==> src/rtl/inner_mem_pkg.sv <==
// Shared types and helpers for the inner memory controller.
// Optional feature macro: INNER_MEM_SIGN_EXT_EN (sign-extend byte loads).
package inner_mem_pkg;

   typedef enum logic [1:0] {
      IDLE,
      RD_WAIT,
      RMW_WR
   } mem_state_e;

   localparam logic MEM_READ  = 1'b0;
   localparam logic MEM_WRITE = 1'b1;
   localparam logic RW_WORD   = 1'b0;
   localparam logic RW_BYTE   = 1'b1;

   // Little-endian lane pick: lane 0 is bits 7:0.
   function automatic logic [7:0] byte_lane_extract(input logic [31:0] word,
                                                    input logic [1:0]  lane);
      logic [7:0] lane_byte;
      case (lane)
         2'd0:    lane_byte = word[7:0];
         2'd1:    lane_byte = word[15:8];
         2'd2:    lane_byte = word[23:16];
         default: lane_byte = word[31:24];
      endcase
      return lane_byte;
   endfunction

endpackage

==> src/rtl/inner_memory_if.sv <==
// CPU-side bus between the MEM stage and the inner memory controller.
interface inner_memory_if;

   logic        MemRW;
   logic        RWType;
   logic [31:0] addr_out;
   logic [31:0] data_out;
   logic [31:0] data_in;

   // MEM stage side
   modport master (
      output MemRW, RWType, addr_out, data_out,
      input  data_in
   );

   // Memory controller side
   modport slave (
      input  MemRW, RWType, addr_out, data_out,
      output data_in
   );

   // Same view as slave, under the name the controller uses
   modport controller (
      input  MemRW, RWType, addr_out, data_out,
      output data_in
   );

endinterface

==> src/rtl/byte_lane_merge.sv <==
// Replaces one byte lane of a word; used to build read-modify-write data.
module byte_lane_merge (
   input  logic [31:0] word,
   input  logic [7:0]  wr_byte,
   input  logic [1:0]  lane,
   output logic [31:0] merged
);

   // Copy the word, then overwrite the addressed lane
   always_comb begin
      merged = word;
      for (int unsigned i = 0; i < 4; i++) begin
         if (lane == i[1:0]) begin
            merged[i*8 +: 8] = wr_byte;
         end
      end
   end

endmodule

==> src/rtl/inner_memory_ctrl.sv <==
// Inner memory controller: word/byte loads and stores onto a word-wide
// single-port synchronous RAM (1-cycle read latency). Byte stores use
// read-modify-write; loads stall one cycle.
// Optional feature macro: INNER_MEM_SIGN_EXT_EN (byte loads sign-extended).
module inner_memory_ctrl
   import inner_mem_pkg::*;
#(
   parameter int unsigned ADDR_W = 10
) (
   input  logic                 clk,
   input  logic                 rst_n,
   inner_memory_if.controller   mem,
   input  logic                 mem_req,
   output logic                 stall,
   output logic                 ram_en,
   output logic                 ram_we,
   output logic [ADDR_W-1:0]    ram_addr,
   output logic [31:0]          ram_wdata,
   input  logic [31:0]          ram_rdata
);

   mem_state_e        state;
   logic [ADDR_W+1:0] addr_q;
   logic [7:0]        wdata_q;
   logic              type_q;
   logic [31:0]       rdata_q;
   logic [31:0]       rd_fmt;
   logic [31:0]       merged;

   // Address bits above the RAM range wrap and are deliberately dropped
   logic unused_addr_hi;
   assign unused_addr_hi = ^mem.addr_out[31:ADDR_W+2];

   function automatic logic [31:0] format_load(input logic [31:0] word,
                                               input logic        rw_type,
                                               input logic [1:0]  lane);
      logic [7:0]  lane_byte;
      logic [31:0] result;
      lane_byte = byte_lane_extract(word, lane);
      if (rw_type == RW_BYTE) begin
`ifdef INNER_MEM_SIGN_EXT_EN
         result = {{24{lane_byte[7]}}, lane_byte};
`else
         result = {24'b0, lane_byte};
`endif
      end else begin
         result = word;
      end
      return result;
   endfunction

   assign rd_fmt = format_load(ram_rdata, type_q, addr_q[1:0]);

   byte_lane_merge u_merge (
      .word    (ram_rdata),
      .wr_byte (wdata_q),
      .lane    (addr_q[1:0]),
      .merged  (merged)
   );

   // Control FSM: latch the request on accept, then finish load or RMW
   always_ff @(posedge clk or negedge rst_n) begin
      if (!rst_n) begin
         state   <= IDLE;
         addr_q  <= '0;
         wdata_q <= '0;
         type_q  <= RW_WORD;
         rdata_q <= '0;
      end else begin
         case (state)
            IDLE: begin
               if (mem_req) begin
                  addr_q  <= mem.addr_out[ADDR_W+1:0];
                  wdata_q <= mem.data_out[7:0];
                  type_q  <= mem.RWType;
                  if (mem.MemRW == MEM_READ) begin
                     state <= RD_WAIT;
                  end else if (mem.RWType == RW_BYTE) begin
                     state <= RMW_WR;
                  end
               end
            end
            RD_WAIT: begin
               rdata_q <= rd_fmt;
               state   <= IDLE;
            end
            RMW_WR: begin
               state <= IDLE;
            end
            default: begin
               state <= IDLE;
            end
         endcase
      end
   end

   // RAM strobes and stall are decoded from state and the live request so a
   // word store completes with no stall and a load/RMW stalls in the same
   // cycle it is presented; rst_n gating keeps reset values on the outputs
   // even if mem_req is high while reset is held.
   always_comb begin
      stall       = 1'b0;
      ram_en      = 1'b0;
      ram_we      = 1'b0;
      ram_addr    = '0;
      ram_wdata   = '0;
      mem.data_in = rdata_q;
      if (rst_n) begin
         case (state)
            IDLE: begin
               if (mem_req) begin
                  ram_en   = 1'b1;
                  ram_addr = mem.addr_out[ADDR_W+1:2];
                  if (mem.MemRW == MEM_WRITE && mem.RWType == RW_WORD) begin
                     ram_we    = 1'b1;
                     ram_wdata = mem.data_out;
                  end else begin
                     stall = 1'b1;
                  end
               end
            end
            RD_WAIT: begin
               mem.data_in = rd_fmt;
            end
            RMW_WR: begin
               ram_en    = 1'b1;
               ram_we    = 1'b1;
               ram_addr  = addr_q[ADDR_W+1:2];
               ram_wdata = merged;
            end
            default: begin
               stall = 1'b0;
            end
         endcase
      end
   end

endmodule

==> src/flat_wrapper.sv <==
// flat-port wrapper written by rule: the top's interface ports become plain ports
module inner_memory_ctrl_flat import inner_mem_pkg::*;
#(
   parameter int unsigned ADDR_W = 10
)
  (clk, rst_n, mem_req, stall, ram_en, ram_we, ram_addr, ram_wdata, ram_rdata, mem_MemRW, mem_RWType, mem_addr_out, mem_data_out, mem_data_in);
  inner_memory_if mem_i ();
  input  logic clk;
  input  logic rst_n;
  input  logic mem_req;
  output logic stall;
  output logic ram_en;
  output logic ram_we;
  output logic [ADDR_W-1:0] ram_addr;
  output logic [31:0] ram_wdata;
  input  logic [31:0] ram_rdata;
  input wire logic [$bits(mem_i.MemRW)-1:0] mem_MemRW;
  input wire logic [$bits(mem_i.RWType)-1:0] mem_RWType;
  input wire logic [$bits(mem_i.addr_out)-1:0] mem_addr_out;
  input wire logic [$bits(mem_i.data_out)-1:0] mem_data_out;
  output wire logic [$bits(mem_i.data_in)-1:0] mem_data_in;
  assign mem_i.MemRW = mem_MemRW;
  assign mem_i.RWType = mem_RWType;
  assign mem_i.addr_out = mem_addr_out;
  assign mem_i.data_out = mem_data_out;
  assign mem_data_in = mem_i.data_in;
  inner_memory_ctrl #(.ADDR_W(ADDR_W)) u_core (.clk(clk), .rst_n(rst_n), .mem(mem_i), .mem_req(mem_req), .stall(stall), .ram_en(ram_en), .ram_we(ram_we), .ram_addr(ram_addr), .ram_wdata(ram_wdata), .ram_rdata(ram_rdata));
endmodule
==> config.mk <==
export PLATFORM = asap7
export DESIGN_NAME = inner_memory_ctrl_flat
export DESIGN_NICKNAME = d
export VERILOG_FILES = /design/src/rtl/inner_mem_pkg.sv /design/src/rtl/inner_memory_if.sv /design/src/rtl/byte_lane_merge.sv /design/src/rtl/inner_memory_ctrl.sv /design/src/flat_wrapper.sv
export SDC_FILE = /design/constraint.sdc
export NUM_CORES = 1
export LEC_CHECK = 0
export BUFFER_PORTS_ARGS = -buffer_cell BUFx2_ASAP7_75t_R
export CORE_MARGIN = 1.5
export CORE_UTILIZATION = 35
export CORNER = WC
export DETAILED_ROUTE_END_ITERATION = 6
export PLACE_DENSITY_LB_ADDON = 0.25
export SLEW_MARGIN = 20
export SYNTH_ARGS = -nofsm -noshare
export SYNTH_HDL_FRONTEND = slang
export SYNTH_SLANG_ARGS = --single-unit
==> constraint.sdc <==
# times in ps, capacitances in fF
create_clock -name clk -period 1060 [get_ports clk]
set_input_delay 265 -clock clk [delete_from_list [all_inputs] [get_ports clk]]
set_output_delay 265 -clock clk [all_outputs]
set_load 1 [all_outputs]
==> results of run 1 <==
-- logic make-up after synthesis --
logic type,after synthesis,synth area share [%]
flops,55,30.5
other cells,1,0.0640
compound gates,211,31.8
simple gates,187,26.7
buf+inv,111,10.9
-- sequential cells by signal, summed over array words and instances, names as in the netlist --
| signal | cells |
|---|---|
| u_core.state | 2 |
| u_core.rdata_q | 32 |
| u_core.wdata_q | 8 |
| u_core.addr_q | 12 |
| u_core.type_q | 1 |
-- cell type report --
cell class | instances | area (um^2)
Clock buffer | 5 | 0.510
Clock inverter | 2 | 0.160
Fill cell | 1063 | 109
Inverter | 58 | 2.57
Multi-Input combinational cell | 398 | 40.0
Sequential cell | 55 | 20.8
Tap cell | 102 | 2.97
Tie cell | 55 | 2.41
Timing Repair Buffer | 172 | 12.9
-- per-layer routing --
metal  GRT usage (%)  vias up
M1                 -     2213
M7                 0        -
M5              2.66        0
M3              15.4      416
M2              18.4     3163
M4              3.15      101
M6                 0        0
-- metrics by stage --
stage	instance area (um^2)	utilization (%)	hold WS, ps
2_1_floorplan	70.7	-	85.1
3_3_place_gp	80.9	42.2	87.3
3_5_place_dp	80.9	42.2	88.7
4_1_cts	81.6	42.5	88.0
5_1_grt	82.4	42.9	90.7
6_report	82.4	42.9	86.4
-- cell usage in the layout, fill, tap and decap left out --
cell | netlist | layout
AND2x2 | 42 | 42
AND2x4 | 29 | 29
AND3x1 | 75 | 75
AND3x4 | 1 | 1
AO21x1 | 68 | 68
AO32x1 | 2 | 2
AOI21x1 | 24 | 24
AOI22x1 | 16 | 16
BUFx2 | 39 | 162
BUFx3 | 6 | 4
BUFx4 | 0 | 6
BUFx4f | 0 | 3
BUFx5 | 0 | 1
BUFx6f | 5 | 1
DFFASRHQNx1 | 55 | 55
INVx1 | 57 | 56
INVx2 | 1 | 2
INVx3 | 0 | 1
INVx4 | 0 | 1
NAND2x1 | 10 | 10
NOR2x1 | 17 | 17
OA211x2 | 10 | 10
OA21x2 | 91 | 91
OR2x2 | 2 | 2
OR2x6 | 1 | 1
OR3x1 | 10 | 10
TIEHIx1 | 1 | 55
-- report_power, final --
group	switching (mW)	internal (mW)
clock	0.0158	0.00747
sequential	0.00582	0.0503
combinational	0.0353	0.0337
total	0.0569	0.0915
-- worst max-delay path: cells and delay by family, from the launching register on --
kind,cells,cell delay (ps)
AO/OA/AOI/OAI,2,138
flip-flops,1,186
AND/OR/NAND/NOR,1,58
buffers and inverters,2,181
-- path summary, 6_finish.rpt --
| kind | end | cells after the start | slack (ps) | from |
|---|---|---|---|---|
| max reg2reg | u_core.rdata_q[4]$_DFF_PN0_ | 4 | 501 | u_core.addr_q[0]$_DFFE_PN0P_ |
| max in group asynchronous | u_core.rdata_q[25]$_DFF_PN0_ | 3 | 630 | rst_n |
| max | mem_data_in[7] | 5 | 142 | u_core.addr_q[0]$_DFFE_PN0P_ |
| min in group asynchronous | u_core.addr_q[0]$_DFFE_PN0P_ | 2 | 239 | rst_n |
| min reg2reg | u_core.rdata_q[3]$_DFF_PN0_ | 1 | 86 | u_core.rdata_q[3]$_DFF_PN0_ |
| min | u_core.rdata_q[3]$_DFF_PN0_ | 1 | 86 | u_core.rdata_q[3]$_DFF_PN0_ |
==> out/metrics.cfg, run 1 <==
[critical_path]
crit_path_max_incr_delay_ps = 186
path_cells = INVx2, OA211x2, OR3x1, AOI22x1, BUFx2
cp_slowest_cell = DFFASRHQNx1
cp_max_fo = 33
worstPathArrival_ps = 653
end_kind = output pin
cp.required_ps = 795
startpoint_type = flop
path_class = reg -> out

[clock_tree]
clock_latency_ps = 88
numCtsBuffers = 5
clkTransAtPathRegs_ps = 47
cts-htree-levels = 2
cts_tree = done
cts.sinks = 55
cts_setup_buffers = 0
clock_path_buffers = 2
root_buffer = BUFx4
cts_resized = 0
cts_hold_buf = 0

[floorplan]
dieArea_um2 = 288
io_pins = 178
fp.coreArea_um2 = 192
fp-row-count = 51
die_x_um = 17.0
initial_core_util_pct = 35.6
die_h_um = 17.0

[sta]
setup-violations-final = 0
timing.fmax_mhz = 1090
finalHoldViolations = 0
maxSlewViolCount = 0
min_period_over_period_pct = 86.6
setup_tns_ps = 0
rsz0062_at_grt = no
max_slew.worst_pin.slew_ps = 224
slew-limit-headroom_pct = 30.1
setup_ws_ps = 142
finalClockSkew_ps = 5.76
min_period_ps = 918

[pwr]
powerDensity_nw_per_um2 = 1810
p_leak_nw = 1030
ir_drop_mv = 0.601
power.total_mw = 0.149

[synth]
yosysMostFrequentCell = OA21x2
syn_area_per_cell_um2 = 0.121
syn_area_um2 = 68.4
ys_top_cells_by_area = DFFASRHQNx1, OA21x2, AND3x1, AO21x1, AND2x4
ys_ff_latch = 55
async_flop_share_pct = 100
yosysWarnings = 1
synth_cell_types = 23
yosysSeqAreaShare_pct = 30.5
syn_inst = 565
yosysTopAreaCell = DFFASRHQNx1
ys_top_cells_by_count = OA21x2, AND3x1, AO21x1
synth_top_area_share_pct = 30.5
synth_top_flop_cell = DFFASRHQNx1

[worst_hold_path]
hold_class = reg -> reg

[global_route]
grt_start_max_net_pins = 68
grt_pass1_wl_um = 2930
grtUsageTotal_pct = 8.08
grt_pass1_vias = 5244
overflow = 0

[detailed_routing]
antenna_left = 0
drc = 0
via_per_inst = 6.96
m4_length_um = 233
wl_m2_um = 720
wl_m3_um = 898
drt_iter0_markers = 155
drt_pass1_iterations = 4
routedWlPerCell_um = 2.32
wl_um = 1960
vias = 5893
top_layer_used = M5

[placement]
dp_slack_ps = 154
dp_hpwl_um = 1530
dp.cells = 833
io_buffers = 157
gp_congestion = 0.557

[outcome]
status = completed

[final_layout]
syn_to_final_growth_pct = 20.5
drive_gt1_share_pct = 47.9
num_antenna_cells = 0
final_nets = 846
final_cells = 847

[run]
cap_violations = 0

(Power assumes the default switching activity.)
==> run 2: changes to the inputs <==
--- a/config.mk
+++ b/config.mk
@@ -11,6 +11,7 @@
 export CORNER = WC
 export DETAILED_ROUTE_END_ITERATION = 6
 export PLACE_DENSITY_LB_ADDON = 0.25
+export REMOVE_ABC_BUFFERS = 1
 export SLEW_MARGIN = 20
 export SYNTH_ARGS = -nofsm -noshare
 export SYNTH_HDL_FRONTEND = slang
==> constraint.sdc (replaced) <==
# times in ps, capacitances in fF
create_clock -name clk -period 1060 [get_ports clk]
set_input_delay 212 -clock clk [delete_from_list [all_inputs] [get_ports clk]]
set_output_delay 212 -clock clk [all_outputs]
set_load 1 [all_outputs]
==> run 2 against run 1 <==
Wire length grew 0.15%. Worst setup slack gained 62 ps. Sequential share of layout area shrank 0.29 points. Die area is the same. Count of clock-buffer cells in the layout grew 2. Non-clock buffer count grew 4. First-iteration DRC count shrank 15%. Final cell count grew 0.47%.
==> out/metrics.cfg, run 2 (synthesis gave the netlist of run 1 again) <==
[sta]
slew-limit-headroom_pct = 23.8
finalHoldViolations = 0
timing.fmax_mhz = 1170
max_slew.worst_pin.slew_ps = 244
rsz0062_at_grt = no
min_period_ps = 856
maxSlewViolCount = 0
fin_hold_ws_ps = 88.2
setup-violations-final = 0
min_period_over_period_pct = 80.7
finalClockSkew_ps = 5.90
setup_tns_ps = 0

[global_route]
grt_pass1_wl_um = 2940
overflow = 0
grt_pass1_vias = 5353
grtUsageTotal_pct = 8.03
grt_start_max_net_pins = 58

[final_layout]
mostFrequentLayoutCells = BUFx2, OA21x2, AND3x1
syn_to_final_growth_pct = 21.9
final_cells = 851
largest_register_ffs = 32
top_regs = u_core.rdata_q: 32 flops, u_core.addr_q: 12 flops, u_core.wdata_q: 8 flops
num_antenna_cells = 0
layout_commonest_cell = BUFx2
final_nets = 850
largest-register = u_core.rdata_q
drive_gt1_share_pct = 48.2
fill_cells = 1074

[floorplan]
dieArea_um2 = 288
die_x_um = 17.0
initial_core_util_pct = 35.6
fp.coreArea_um2 = 192
io_pins = 178
fp-row-count = 51
die_h_um = 17.0

[pwr]
p_leak_nw = 1050
powerDensity_nw_per_um2 = 1870
ir_drop_mv = 0.532

[worst_hold_path]
hold_class = reg -> reg

[critical_path]
end_kind = output pin
crit_path_max_incr_delay_ps = 161
cp.required_ps = 848
cp_slowest_cell = DFFASRHQNx1
cp_top_family = buffers and inverters
worstPathArrival_ps = 644
cpMostUsedCell = BUFx2
path_class = reg -> out
cp_max_fo = 33
cp_num_buf_inv = 3
path_cells = BUFx2, INVx2, OA211x2, OR3x1, AOI22x1, BUFx2
startpoint_type = flop

[placement]
gp_congestion = 0.545
io_buffers = 157
dp.cells = 835
dp_hpwl_um = 1390

[clock_tree]
cts.sinks = 55
clock_path_buffers = 2
clkTransAtPathRegs_ps = 45
cts_setup_buffers = 0
numCtsBuffers = 5
root_buffer = BUFx4
clock_latency_ps = 88
cts_tree = done
cts-htree-levels = 2
cts_hold_buf = 0
cts_resized = 0

[detailed_routing]
via_per_inst = 6.97
antenna_left = 0
wl_um = 1970
vias = 5928
drc = 0
drt_pass1_iterations = 4
routedWlPerCell_um = 2.31
drt_iter0_markers = 131

[run]
cap_violations = 0

[outcome]
status = completed

run 2: through the flow:
step | area (um^2) | util (%) | power (mW) | worst slack [ps]
final | 83.3 | 43.4 | 0.156 | 204
after global routing | 83.3 | 43.4 | 0.162 | 173
after CTS | 82.0 | 42.7 | 0.155 | 190
after detailed placement | 81.1 | 42.3 | 0.127 | 207
after global placement | 81.1 | 42.3 | 0.127 | 215
after floorplan | 65.8 | - | 0.104 | 314
run 2: where the power goes:
group,internal (mW),switching [mW]
combinational,0.0351,0.0359
sequential,0.0503,0.00577
clock,0.0123,0.0153
run 2: worst paths after layout:
path                                              start  slack (ps)                            to  cells after the start
max                        u_core.addr_q[0]$_DFFE_PN0P_         204                mem_data_in[0]                      6
min                         u_core.rdata_q[3]$_DFF_PN0_          88   u_core.rdata_q[3]$_DFF_PN0_                      1
min in group asynchronous                         rst_n         139  u_core.rdata_q[27]$_DFF_PN0_                      1
max in group asynchronous                         rst_n         741  u_core.rdata_q[15]$_DFF_PN0_                      2
min reg2reg                 u_core.rdata_q[3]$_DFF_PN0_          88   u_core.rdata_q[3]$_DFF_PN0_                      1
max reg2reg                 u_core.state[0]$_DFFE_PN0P_         442   u_core.rdata_q[6]$_DFF_PN0_                      5
run 2: per-layer routing:
layer | part of all wire [%] | track usage (%) | wire length, um
M2 | 40 | 19.7 | 789
M6 | 0 | 0 | 0
M7 | 0 | 0 | 0
M3 | 44 | 14.5 | 859
M5 | 3.9 | 2.02 | 76
M4 | 12 | 3.22 | 240
run 2: cell type report:
cell class | count | area [um^2] | area share [%]
Multi-Input combinational cell | 398 | 40.0 | 48.0
Sequential cell | 55 | 20.8 | 25.0
Timing Repair Buffer | 176 | 13.6 | 16.3
Tap cell | 102 | 2.97 | 3.57
Inverter | 58 | 2.57 | 3.08
Tie cell | 55 | 2.41 | 2.89
Clock buffer | 7 | 0.889 | 1.07
==> run 3: changes to the inputs <==
--- a/config.mk
+++ b/config.mk
@@ -5,6 +5,7 @@
 export SDC_FILE = /design/constraint.sdc
 export NUM_CORES = 1
 export LEC_CHECK = 0
+export ABC_AREA = 1
 export BUFFER_PORTS_ARGS = -buffer_cell BUFx2_ASAP7_75t_R
 export CORE_MARGIN = 1.5
 export CORE_UTILIZATION = 35
==> constraint.sdc (replaced) <==
# times in ps, capacitances in fF
create_clock -name clk -period 750 [get_ports clk]
set_input_delay 150 -clock clk [delete_from_list [all_inputs] [get_ports clk]]
set_output_delay 150 -clock clk [all_outputs]
set_load 1 [all_outputs]
==> run 3 against run 2 <==
Synthesized cell count down 0.53%. Largest cell class unchanged. Sequential cell count did not move. First-iteration DRC count shrank 43%. Final cell count up 0.47%. Via count decreased by 6.8%. Critical path depth stayed put. Sequential power up 46%.
==> out/metrics.cfg, run 3 <==
[sta]
min_period_ps = 708
setup-violations-final = 0
fin_hold_ws_ps = 53.9
maxSlewViolCount = 0
rsz0062_at_grt = no
finalHoldViolations = 0
setup_tns_ps = 0
max_slew.worst_pin.slew_ps = 237
timing.fmax_mhz = 1410
slew-limit-headroom_pct = 25.8
finalClockSkew_ps = 5.56
min_period_over_period_pct = 94.5

[clock_tree]
cts_resized = 0
cts-htree-levels = 2
clock_path_buffers = 2
cts_hold_buf = 0
cts_tree = done
clkTransAtPathRegs_ps = 51
root_buffer = BUFx4
cts.sinks = 55
clock_latency_ps = 89
numCtsBuffers = 5
cts_setup_buffers = 0

[critical_path]
worstPathArrival_ps = 558
cpMostUsedCell = OAI21x1
startpoint_type = flop
r2r-end = u_core.rdata_q[0]$_DFF_PN0_
crit_path_max_incr_delay_ps = 166
path_cells = NAND2x2, AND2x4, OAI21x1, OAI21x1, AOI21x1, BUFx2
cp_max_fo = 17
rrSetupSlack_ps = 322
path_class = reg -> out
cp_top_family = simple AND/OR/NAND/NOR gates
cp.required_ps = 600
reg2regPathDepth = 5
cp_num_buf_inv = 1
end_kind = output pin
cp_slowest_cell = DFFASRHQNx1
r2r-start = u_core.addr_q[1]$_DFFE_PN0P_

[detailed_routing]
drt_pass1_iterations = 2
m4_length_um = 225
drc = 0
wl_um = 1820
routedWlPerCell_um = 2.13
via_per_inst = 6.46
wl_m2_um = 694
antenna_left = 0
vias = 5522
drt_iter0_markers = 75
wl_m3_um = 837

[synth]
syn_area_per_cell_um2 = 0.120
yosysSeqAreaShare_pct = 30.9
ys_top_cells_by_area = DFFASRHQNx1, AO21x1, OAI21x1, AOI21x1, NOR2x1
synth_top_area_share_pct = 30.9
yosysWarnings = 1
ys_top_cells_by_count = AO21x1, INVx1, OAI21x1
yosysTopAreaCell = DFFASRHQNx1
synth_cell_types = 26
synth_top_flop_cell = DFFASRHQNx1
yosysMostFrequentCell = AO21x1
syn_inst = 562
async_flop_share_pct = 100
ys_ff_latch = 55
syn_area_um2 = 67.5

[final_layout]
final_nets = 853
num_antenna_cells = 0
largest_register_ffs = 32
top_regs = u_core.rdata_q: 32 flops, u_core.addr_q: 12 flops, u_core.wdata_q: 8 flops
syn_to_final_growth_pct = 21.2
drive_gt1_share_pct = 29.6
largest-register = u_core.rdata_q
final_cell_area_um2 = 81.9
layout_commonest_cell = BUFx2
mostFrequentLayoutCells = BUFx2, AO21x1, INVx1
fill_cells = 1056

[global_route]
grt_pass1_wl_um = 2770
grtUsageTotal_pct = 7.64
grt_pass1_vias = 5183
grt_start_max_net_pins = 46
overflow = 0

[pwr]
clockPowerShare_pct = 16.7
combPwrFrac_pct = 45.1
p_int_mw = 0.124
ir_drop_mv = 0.843
p_seq_share_pct = 38.1
power.switching_mw = 0.0906
p_sw_share_pct = 42.1
p_leak_nw = 866
powerDensity_nw_per_um2 = 2630

[worst_hold_path]
hold_class = in -> async

[floorplan]
fp.coreArea_um2 = 191
die_h_um = 16.9
die_x_um = 16.9
initial_core_util_pct = 35.3
dieArea_um2 = 285
fp-row-count = 51
io_pins = 178

[placement]
gp_congestion = 0.571
io_buffers = 157
dp_hpwl_um = 1430
placed_area_um2 = 81.1

[outcome]
status = completed

[run]
cap_violations = 0

[run 3: worst max path at each step]
stage / from / to / slack (ps) / cells past startpoint
2_1_floorplan: mem_req / ram_we / -24 / 4
3_3_place_gp: mem_req / ram_addr[0] / 106 / 7
3_5_place_dp: mem_req / ram_addr[8] / 105 / 7
4_1_cts: u_core.addr_q[1]$_DFFE_PN0P_ / mem_data_in[7] / 37 / 6
5_1_grt: u_core.addr_q[1]$_DFFE_PN0P_ / mem_data_in[7] / 19 / 6
6_report: u_core.addr_q[1]$_DFFE_PN0P_ / mem_data_in[1] / 42 / 6
[run 3: cell families after synthesis]
| logic type | after synthesis | share of synthesized area [%] |
|---|---|---|
| compound gates | 209 | 32.1 |
| buf+inv | 125 | 12.4 |
| flops | 55 | 30.9 |
| other cells | 1 | 0.0648 |
| simple gates | 172 | 24.5 |
[run 3: routing by layer]
metal,share of wire (%),global-route usage (%),vias up
M1,-,-,2136
M2,38,16.9,2986
M3,46,14.7,333
M4,12,3.96,67
M5,3.6,1.79,0
M6,0,0,0
M7,0,0,-
[run 3: area by class of cell]
class                      instances  area [um^2]  area share, %
inverter                          82         3.82           4.67
clock buffer                       5        0.510          0.623
sequential                        55         20.8           25.5
tie                               55         2.41           2.94
multi-input combinational        381         38.2           46.7
clock inverter                     3        0.292          0.356
tap                              102         2.97           3.63
timing repair buffer             172         12.8           15.6
[run 3: power groups by stage]
stage                     clock, mW  sequential [mW]  combinational, mW
after floorplan                   0           0.0854             0.0639
after CTS                    0.0370           0.0824             0.0986
after global routing         0.0389           0.0831              0.104
after detailed placement          0           0.0841             0.0982
final                        0.0360           0.0822             0.0972
after global placement            0           0.0837             0.0970
[run 3: stage by stage]
step	setup WS [ps]	power [mW]	cells	utilization, %
after CTS	37.3	0.218	855	42.8
after global placement	106	0.181	847	42.4
final	41.6	0.215	855	42.8
after global routing	18.8	0.226	855	42.8
after detailed placement	105	0.182	847	42.4
after floorplan	-24.4	0.149	573	-
